**src/rtl/avst_skid_buffer.sv**
```systemverilog
// Two-entry skid buffer: a main (output) register plus one skid register.
// in_ready is registered and means "skid register empty", so upstream only
// sees backpressure after the main register stalls while holding data.
module avst_skid_buffer #(
    parameter int W = 8
) (
    input  logic         clk,
    input  logic         reset,
    input  logic         in_valid,
    output logic         in_ready,
    input  logic [W-1:0] in_payload,
    output logic         out_valid,
    input  logic         out_ready,
    output logic [W-1:0] out_payload
);

    logic         skid_valid;
    logic [W-1:0] skid_payload;

    // Main/skid register transfer and registered ready.
    always_ff @(posedge clk) begin
        if (reset) begin
            out_valid    <= 1'b0;
            out_payload  <= '0;
            skid_valid   <= 1'b0;
            skid_payload <= '0;
            in_ready     <= 1'b0;
        end else if (skid_valid) begin
            if (out_ready) begin
                out_payload <= skid_payload;
                skid_valid  <= 1'b0;
                in_ready    <= 1'b1;
            end
        end else if (in_valid && in_ready) begin
            if (out_valid && !out_ready) begin
                skid_payload <= in_payload;
                skid_valid   <= 1'b1;
                in_ready     <= 1'b0;
            end else begin
                out_payload <= in_payload;
                out_valid   <= 1'b1;
                in_ready    <= 1'b1;
            end
        end else begin
            if (out_ready) begin
                out_valid <= 1'b0;
            end
            in_ready <= 1'b1;
        end
    end

endmodule

```
**config.mk**
```make
export PLATFORM = asap7
export DESIGN_NAME = avst_skid_buffer
export DESIGN_NICKNAME = d
export VERILOG_FILES = /design/src/rtl/avst_skid_buffer.sv
export SDC_FILE = /design/constraint.sdc
export NUM_CORES = 1
export LEC_CHECK = 0
export ABC_AREA = 0
export BUFFER_PORTS_ARGS = -buffer_cell BUFx2_ASAP7_75t_R
export CAP_MARGIN = 20
export CORE_UTILIZATION = 53
export CORNER = TC
export CTS_CLUSTER_SIZE = 10
export DETAILED_ROUTE_END_ITERATION = 10
export GPL_ROUTABILITY_DRIVEN = 0
export MAX_ROUTING_LAYER = M5
export PLACE_DENSITY = 0.78
export SLEW_MARGIN = 15
export SYNTH_ARGS = -nofsm -noshare
export SYNTH_HDL_FRONTEND = slang
export SYNTH_SLANG_ARGS = --single-unit
```
**constraint.sdc**
```tcl
# times in ps, capacitances in fF
create_clock -name clk -period 270 [get_ports clk]
set_clock_uncertainty 10 [all_clocks]
set_input_delay 54 -clock clk [delete_from_list [all_inputs] [get_ports clk]]
set_output_delay 54 -clock clk [all_outputs]
set_load 1 [all_outputs]
```
==> flow_metrics.tcl, run 1 <==
set metrics [dict create \
    outcome "finished clean" \
    cts_tree "built" \
    final_common_cell "BUFx2" \
    final_design_utilization 0.666 \
    post_drt_wl_per_cell_um 1.35 \
    power.share.combinational 0.144 \
    class_of_the_worst_hold_path "primary input to register" \
    coreArea_um2 24.4 \
    most-common-layout-cells "BUFx2, DFFHQNx1, NAND2x1" \
    synth_cell_types 19 \
    port-buffer-count 21 \
    yosysWarningCount 1 \
    dr_wl_m4_um 14 \
    cp_num_buf_inv 2 \
    first_global_vias 962 \
    swShare 0.246 \
    report.final.slew_viol_count 0 \
    cp_data_required_time_ps 206 \
    setup_viol 0 \
    postSynthCellCount 108 \
    critPathCaptureType "output port" \
    cts.path.max_buffers 2 \
    drt_drc_violations_left 0 \
    wl_m2_um 94 \
    critical_path.slowest_cell "DFFHQNx1" \
    grt_first_pass_wirelength_um 392 \
    setup.worst_path.start_class "register" \
    overflow 0 \
    avgViaCountPerCell 5.73 \
    vias 945 \
    fin_nets 142 \
    number_of_violations_reported_at_the_end_of_detailed_routing_iteration_0 6 \
    clock_network_fraction_of_design_power 0.325 \
    cts.repair_timing.setup_buffer_count 0 \
    netSwitchingPower_mw 0.0410 \
    netlist.area_leader.share 0.402 \
    fin_setup_tns_ps 0 \
    tightest_slew_ps 66.6 \
    grt_util_all_layers 0.0782 \
    clockRootBuffer "BUFx2" \
    synth_area_um2 13.8 \
    die_w_um 7.10 \
    synthesis.area_per_instance_um2 0.128 \
    max_clock_freq_mhz 4550 \
    worst_path_dominant_cell_family "flip-flops" \
    setup_repair_after_global_routing_missed_its_margin "false" \
    dp_worst_setup_slack_ps 38.6 \
    max_slew_margin 0.792 \
    io_pins 22 \
    core.rowCount 18 \
    ys_seq_area_frac 0.402 \
    grt_start_max_net_pins 18 \
    leakage_nw 14.7 \
    stdcell_count 165 \
    clock_sink_count 19 \
    m3_length_um 103 \
    power-per-cell-area_nw_per_um2 10200 \
    detail-route-antenna-nets 0 \
    count_of_hold_buffers_inserted_by_post_cts_repair 0 \
    area_delta_synth_final_pct 17.9 \
    post-dp-hpwl_um 167 \
    die_h_um 7.10 \
    post_cts_resize_count 0 \
    highest_layer "M5" \
    crit_arrival_ps 156 \
    cts-buffers-inserted 3 \
    h-tree-depth 1 \
    power.sequential.fraction 0.531 \
    post-place-cells 161 \
    fill_cells 157 \
    setup.worst_path.class "register to output port" \
    final_routed_wirelength_across_all_metal_layers_um 223 \
    syn_nets 120 \
    final_critical_path_setup_slack_ps 50.0 \
    hold_viol_final 0 \
    top_post_synthesis_cells_by_area "DFFHQNx1, NAND2x1, OA211x2, OA21x2, OAI21x1" \
    drv_cap 0 \
    clk_pin_slew_ps 36 \
    detail_route.first_pass.iterations 2 \
    period_share 0.815 \
    cell_internal_pwr_mw 0.125 \
    layout_min_cycle_time_ps 220 \
    post-synth-top-area-cell "DFFHQNx1" \
    floorplan.die_area_um2 50.4 \
    post_route_cells_drive_above_1_share 0.457 \
    vdd_ir_drop_max_v 0.00373 \
    flops_latches_synth 19 \
    floorplan.initialDensity 0.565 \
    clk-insertion-delay-late_ps 46 \
    cp_max_fo 4 \
    n_antenna_cell 0 \
    critical-path-max-stage-delay_ps 63 \
    cp_cell_sequence "INVx1 > BUFx2" \
]
worst reg2reg max path, delay by kind of cell, from the launching register on:
| kind | cells | stage delay (ps) |
|---|---|---|
| buffers and inverters | 1 | 33 |
| AND/OR/NAND/NOR | 1 | 35 |
| AO/OA/AOI/OAI | 2 | 63 |
| flip-flops | 1 | 64 |
stage by stage:
step	cell area, um2	hold slack (ps)	power, mW
3_5_place_dp	15.8	58.4	0.116
2_1_floorplan	13.8	56.9	0.109
5_1_grt	16.3	22.0	0.170
3_3_place_gp	15.8	57.9	0.116
6_report	16.3	24.2	0.166
4_1_cts	16.3	24.3	0.167
sequential cells by signal (all words and copies together), names as in the netlist:
signal and count:
out_valid 1, out_payload 8, in_ready 1, skid_payload 8, skid_valid 1
power by group through the flow:
stage / Sequential, mW / Combinational (mW) / Clock, mW
floorplan: 0.0919 / 0.0171 / 0
detailed placement: 0.0921 / 0.0241 / 0
CTS: 0.0884 / 0.0241 / 0.0544
global route: 0.0886 / 0.0253 / 0.0564
finish: 0.0884 / 0.0239 / 0.0541
global placement: 0.0920 / 0.0238 / 0
cell families (layout without fill, tap and decap cells):
| logic type | Yosys count | in the layout | synth area share |
|---|---|---|---|
| buffers and inverters | 22 | 43 | 0.110 |
| and+or+nand+nor | 39 | 39 | 0.262 |
| DFF | 19 | 19 | 0.402 |
| AOI/OAI and AO/OA | 28 | 28 | 0.226 |
metal layers:
metal,vias up,global-route usage
M6,0,-
M2,482,0.127
M5,0,0.0282
M1,404,-
M4,14,0.0200
M3,45,0.118
M7,-,-
synthesized netlist by cell type, drive strengths merged:
library cell  count
INV              14
OR5               1
OA21             10
DFFHQN           19
OAI21             8
BUF               8
OR2               8
NAND2            17
NOR2              1
AND3              2
AO32              1
OA211             9
AND2              1
OR3               1
OR4               8
layout make-up:
class,count,area [um2],share of cell area
Tap cell,36,1.05,0.0646
Sequential cell,19,5.54,0.341
Inverter,14,0.627,0.0386
Timing Repair Buffer,25,1.88,0.116
Clock buffer,4,0.423,0.0260
Multi-Input combinational cell,67,6.74,0.414
path summary, 6_finish.rpt:
check	cells past startpoint	slack, ps	endpoint	start
max	2	50	in_ready	in_ready$_SDFFE_PP0P_
min reg2reg	2	57	out_payload[7]$_SDFFE_PP0P_	out_payload[7]$_SDFFE_PP0P_
max reg2reg	4	51	out_payload[6]$_SDFFE_PP0P_	skid_valid$_SDFF_PP0_
min	2	24	skid_payload[7]$_SDFFE_PP0P_	in_payload[7]
(Power assumes the default switching activity.)
==> inputs of run 2 (changes only) <==
clock period = 230 ps   (was 270 ps; I/O delays follow)
==> run 2 against run 1 <==
Against the previous run:
- count of clock-buffer cells in the layout stayed put
- routed wire length is 3.1% higher
- sequential share of layout area is 0.30 points lower
- via count is 5.7% higher
- die area stayed put
- non-clock buffer count is 1 higher
- cell count is 0.61% higher
- utilization is 0.60 points higher
- sequential power is 18% higher
- critical endpoint is now skid_payload[7]$_SDFFE_PP0P_
==> flow_metrics.tcl, run 2 (synthesized netlist as in run 1, its figures left out) <==
set metrics [dict create \
    critical_path.slowest_cell "DFFHQNx1" \
    post_drt_wl_per_cell_um 1.39 \
    h-tree-depth 1 \
    grt_util_all_layers 0.0814 \
    crit_arrival_ps 251 \
    final_routed_wirelength_across_all_metal_layers_um 230 \
    vias 999 \
    setup.worst_path.start_class "register" \
    cts.repair_timing.setup_buffer_count 0 \
    most-common-layout-cells "BUFx2, DFFHQNx1, NAND2x1" \
    die_h_um 7.10 \
    critPathCaptureType "register" \
    layout_min_cycle_time_ps 225 \
    tightest_slew_ps 65.5 \
    floorplan.initialDensity 0.565 \
    reg_top3 "out_payload (8), skid_payload (8)" \
    clock_sink_count 19 \
    clk-insertion-delay-late_ps 47 \
    coreArea_um2 24.4 \
    post_route_cells_drive_above_1_share 0.462 \
    period_share 0.978 \
    vdd_ir_drop_max_v 0.00478 \
    hold_viol_final 0 \
    fin_setup_tns_ps 0 \
    seqCellArea_um2 5.54 \
    cts_tree "built" \
    overflow 0 \
    critical-path-max-stage-delay_ps 68 \
    post-dp-hpwl_um 174 \
    setup_repair_after_global_routing_missed_its_margin "false" \
    clockRootBuffer "BUFx2" \
    power-per-cell-area_nw_per_um2 11900 \
    grt_start_max_net_pins 12 \
    cp_cell_sequence "INVx1 > OR5x1 > BUFx3 > NAND2x1 > OA211x2" \
    wl_m2_um 98 \
    power.total_mw 0.195 \
    cts.path.max_buffers 2 \
    port-buffer-count 21 \
    die_w_um 7.10 \
    detail-route-antenna-nets 0 \
    clk_pin_slew_ps 35 \
    first_global_vias 980 \
    stdcell_count 166 \
    area_delta_synth_final_pct 18.9 \
    m3_length_um 105 \
    leakage_nw 15.0 \
    n_antenna_cell 0 \
    drt_drc_violations_left 0 \
    max_clock_freq_mhz 4450 \
    cp_data_required_time_ps 256 \
    io_pins 22 \
    number_of_violations_reported_at_the_end_of_detailed_routing_iteration_0 20 \
    outcome "finished clean" \
    grt_first_pass_wirelength_um 400 \
    fin_nets 143 \
    count_of_hold_buffers_inserted_by_post_cts_repair 0 \
    cp_num_buf_inv 2 \
    class_of_the_worst_hold_path "primary input to register" \
    avgViaCountPerCell 6.02 \
    drv_cap 0 \
    setup.worst_path.class "register to register" \
    r2r_setup_slack_ps 5 \
    final_common_cell "BUFx2" \
    highest_layer "M5" \
    floorplan.die_area_um2 50.4 \
    detail_route.first_pass.iterations 2 \
    fill_cells 145 \
    dr_wl_m4_um 12 \
    fin_hold_ws_ps 17.0 \
    worst_path_dominant_cell_family "flip-flops" \
    cts-buffers-inserted 3 \
    setup_viol 0 \
    report.final.slew_viol_count 0 \
    core.rowCount 18 \
    cp_max_fo 9 \
    post_cts_resize_count 0 \
    post-place-cells 162 \
    max_slew_margin 0.795 \
    multiInputGateArea_um2 6.74 \
]
## run 2: layer usage
metal / track usage / vias to the layer above
M1: - / 406
M2: 0.140 / 531
M3: 0.113 / 46
M4: 0.0184 / 16
M5: 0.0367 / 0
M6: - / 0
M7: - / -
## run 2: metrics by stage
stage | area, um2 | setup slack (ps) | util
after floorplan | 13.8 | 9.29 | -
after global placement | 16.0 | 8.56 | 0.655
after detailed placement | 16.0 | 6.87 | 0.655
after CTS | 16.4 | 9.20 | 0.672
after global routing | 16.4 | 0.349 | 0.672
final | 16.4 | 5.11 | 0.672
## run 2: power breakdown
group | leakage [nW] | total [mW] | switching [mW] | internal, mW
Sequential | 4.21 | 0.104 | 0.00207 | 0.102
Combinational | 10.3 | 0.0286 | 0.0143 | 0.0143
Clock | 0.512 | 0.0631 | 0.0314 | 0.0317
## run 2: layout make-up
cell class | count | share of cell area
tap | 36 | 0.0640
clock buffer | 4 | 0.0258
sequential | 19 | 0.338
multi-input combinational | 67 | 0.411
timing repair buffer | 26 | 0.124
inverter | 14 | 0.0382
## run 2: worst paths after layout
check,startpoint,end,cells past startpoint
worst max-delay path,skid_valid$_SDFF_PP0_,skid_payload[7]$_SDFFE_PP0P_,5
worst min-delay path,in_payload[7],skid_payload[7]$_SDFFE_PP0P_,2
worst max register to register,skid_valid$_SDFF_PP0_,skid_payload[7]$_SDFFE_PP0P_,5
worst min register to register,out_payload[1]$_SDFFE_PP0P_,out_payload[1]$_SDFFE_PP0P_,2
==> inputs of run 3 (changes only) <==
ABC_CLOCK_PERIOD_IN_PS = 230   (was default)
REMOVE_ABC_BUFFERS = 1   (was default)
SLEW_MARGIN = default   (was 15)
==> run 3 against run 2 <==
Against the previous run:
- routed wire length down 12%
- combinational power about the same
- die area unchanged
- register-to-register slack better by 9.5 ps
- sequential cell count unchanged
- worst hold slack better by 2.1 ps
- cell count down 0.60%
- sequential share of layout area up 0.33 points
- critical path type unchanged
- largest power group unchanged
==> flow_metrics.tcl, run 3 (synthesized netlist as in run 1, its figures left out) <==
set metrics [dict create \
    clock_network_fraction_of_design_power 0.265 \
    swShare 0.255 \
    outcome "finished clean" \
    dr_wl_m4_um 16 \
    clk-insertion-delay-late_ps 46 \
    layout_min_cycle_time_ps 215 \
    vias 921 \
    cts_tree "built" \
    power.share.combinational 0.158 \
    cts-buffers-inserted 3 \
    wl_m2_um 88 \
    number_of_violations_reported_at_the_end_of_detailed_routing_iteration_0 28 \
    critical_path.startpoint "skid_valid$_SDFF_PP0_" \
    area_delta_synth_final_pct 17.8 \
    hold_viol_final 0 \
    setup.worst_path.class "register to register" \
    power.sequential.fraction 0.577 \
    post-dp-hpwl_um 156 \
    die_w_um 7.10 \
    worst_r2r_path_depth 5 \
    floorplan.die_area_um2 50.4 \
    reg2reg_to "skid_payload[7]$_SDFFE_PP0P_" \
    fin_nets 142 \
    h-tree-depth 1 \
    class_of_the_worst_hold_path "primary input to register" \
    clk_pin_slew_ps 33 \
    setup_repair_after_global_routing_missed_its_margin "false" \
    cp_cell_sequence "INVx1 > OR5x1 > BUFx6f > NAND2x1 > OA211x2" \
    power-per-cell-area_nw_per_um2 11100 \
    post_route_cells_drive_above_1_share 0.457 \
    cp_num_buf_inv 2 \
    worstSetupEndpoint "skid_payload[7]$_SDFFE_PP0P_" \
    max_slew_margin 0.805 \
    critPathCaptureType "register" \
    overflow 0 \
    coreArea_um2 24.4 \
    vdd_ir_drop_max_v 0.00473 \
    grt_first_pass_wirelength_um 350 \
    leakage_nw 14.8 \
    first_global_vias 893 \
    setup_viol 0 \
    worst_r2r_startpoint "skid_valid$_SDFF_PP0_" \
    post_cts_resize_count 0 \
    floorplan.initialDensity 0.565 \
    grt_start_max_net_pins 21 \
    max_clock_freq_mhz 4640 \
    fin_hold_ws_ps 19.1 \
    detail-route-antenna-nets 0 \
    worst_path_dominant_cell_family "flip-flops" \
    period_share 0.936 \
    most-common-layout-cells "BUFx2, DFFHQNx1, NAND2x1" \
    die_h_um 7.10 \
    report.final.slew_viol_count 0 \
    grt_util_all_layers 0.0685 \
    final_common_cell "BUFx2" \
    final_routed_wirelength_across_all_metal_layers_um 203 \
    port-buffer-count 21 \
    cell_internal_pwr_mw 0.134 \
    cp_num_cells 5 \
    n_antenna_cell 0 \
    reg_top3 "out_payload (8), skid_payload (8)" \
    netSwitchingPower_mw 0.0459 \
    r2r_setup_slack_ps 15 \
    avgViaCountPerCell 5.58 \
    fin_setup_tns_ps 0 \
    m3_length_um 94 \
    drv_cap 0 \
    clockRootBuffer "BUFx2" \
    crit_arrival_ps 240 \
    setup.worst_path.start_class "register" \
    core.rowCount 18 \
    cts.repair_timing.setup_buffer_count 0 \
    cts.path.max_buffers 2 \
    detail_route.first_pass.iterations 2 \
    cp_max_fo 11 \
    cp_data_required_time_ps 254 \
    critical_path.slowest_cell "DFFHQNx1" \
    critical-path-max-stage-delay_ps 63 \
    io_pins 22 \
    clock_sink_count 19 \
    tightest_slew_ps 62.5 \
    post_drt_wl_per_cell_um 1.23 \
    count_of_hold_buffers_inserted_by_post_cts_repair 0 \
    drt_drc_violations_left 0 \
]
==> run 3: changes by cell type in the layout (fill, tap and decap cells not counted), sizes merged <==
cell,before,now
BUF,30,29
==> run 3: worst register-to-register path: cells and delay by family, from the launching register on <==
| kind | cells | stage delay, ps |
|---|---|---|
| and+or+nand+nor | 2 | 59 |
| buffers and inverters | 2 | 44 |
| AOI/OAI and AO/OA | 1 | 28 |
| DFF | 1 | 63 |
==> run 3: how the worst min path moves through the flow <==
stage	end	start	cells past startpoint
after floorplan	out_payload[0]$_SDFFE_PP0P_	reset	2
after CTS	skid_payload[0]$_SDFFE_PP0P_	in_payload[0]	2
after global routing	skid_payload[4]$_SDFFE_PP0P_	in_payload[4]	2
after global placement	out_payload[1]$_SDFFE_PP0P_	out_payload[1]$_SDFFE_PP0P_	2
final	skid_payload[4]$_SDFFE_PP0P_	in_payload[4]	2
after detailed placement	out_payload[1]$_SDFFE_PP0P_	out_payload[1]$_SDFFE_PP0P_	2
==> run 3: per-stage QoR <==
| step | utilization | cell area (um2) | power, mW | setup WS, ps | instances |
|---|---|---|---|---|---|
| after floorplan | - | 12.9 | 0.126 | -86.0 | 100 |
| after global placement | 0.654 | 16.0 | 0.136 | 10.1 | 161 |
| after detailed placement | 0.654 | 16.0 | 0.137 | 7.56 | 161 |
| after CTS | 0.665 | 16.2 | 0.180 | 15.3 | 165 |
| after global routing | 0.665 | 16.2 | 0.184 | 8.23 | 165 |
| final | 0.665 | 16.2 | 0.180 | 14.7 | 165 |
==> run 3: power by group through the flow <==
| stage | sequential, mW | combinational, mW | clock, mW |
|---|---|---|---|
| floorplan | 0.108 | 0.0174 | 0 |
| global placement | 0.108 | 0.0282 | 0 |
| detailed placement | 0.108 | 0.0284 | 0 |
| CTS | 0.104 | 0.0285 | 0.0475 |
| global route | 0.104 | 0.0299 | 0.0503 |
| finish | 0.104 | 0.0283 | 0.0477 |
==> run 3: final cells by class <==
cell class	count	area [um2]
repair buffers	25	2.00
fillers	151	8.16
inverters	14	0.627
multi-input cells	67	6.74
flip-flops and latches	19	5.54
well taps	36	1.05
clock buffers	4	0.292
==> run 3: per-layer routing <==
layer  global-route usage  share of wire  vias to the layer above
M6                      -              0                        0
M4                 0.0217          0.079                        8
M1                      -              -                      404
M3                  0.101           0.46                       35
M5                 0.0188          0.020                        0
M2                  0.116           0.43                      474
M7                      -              0                        -
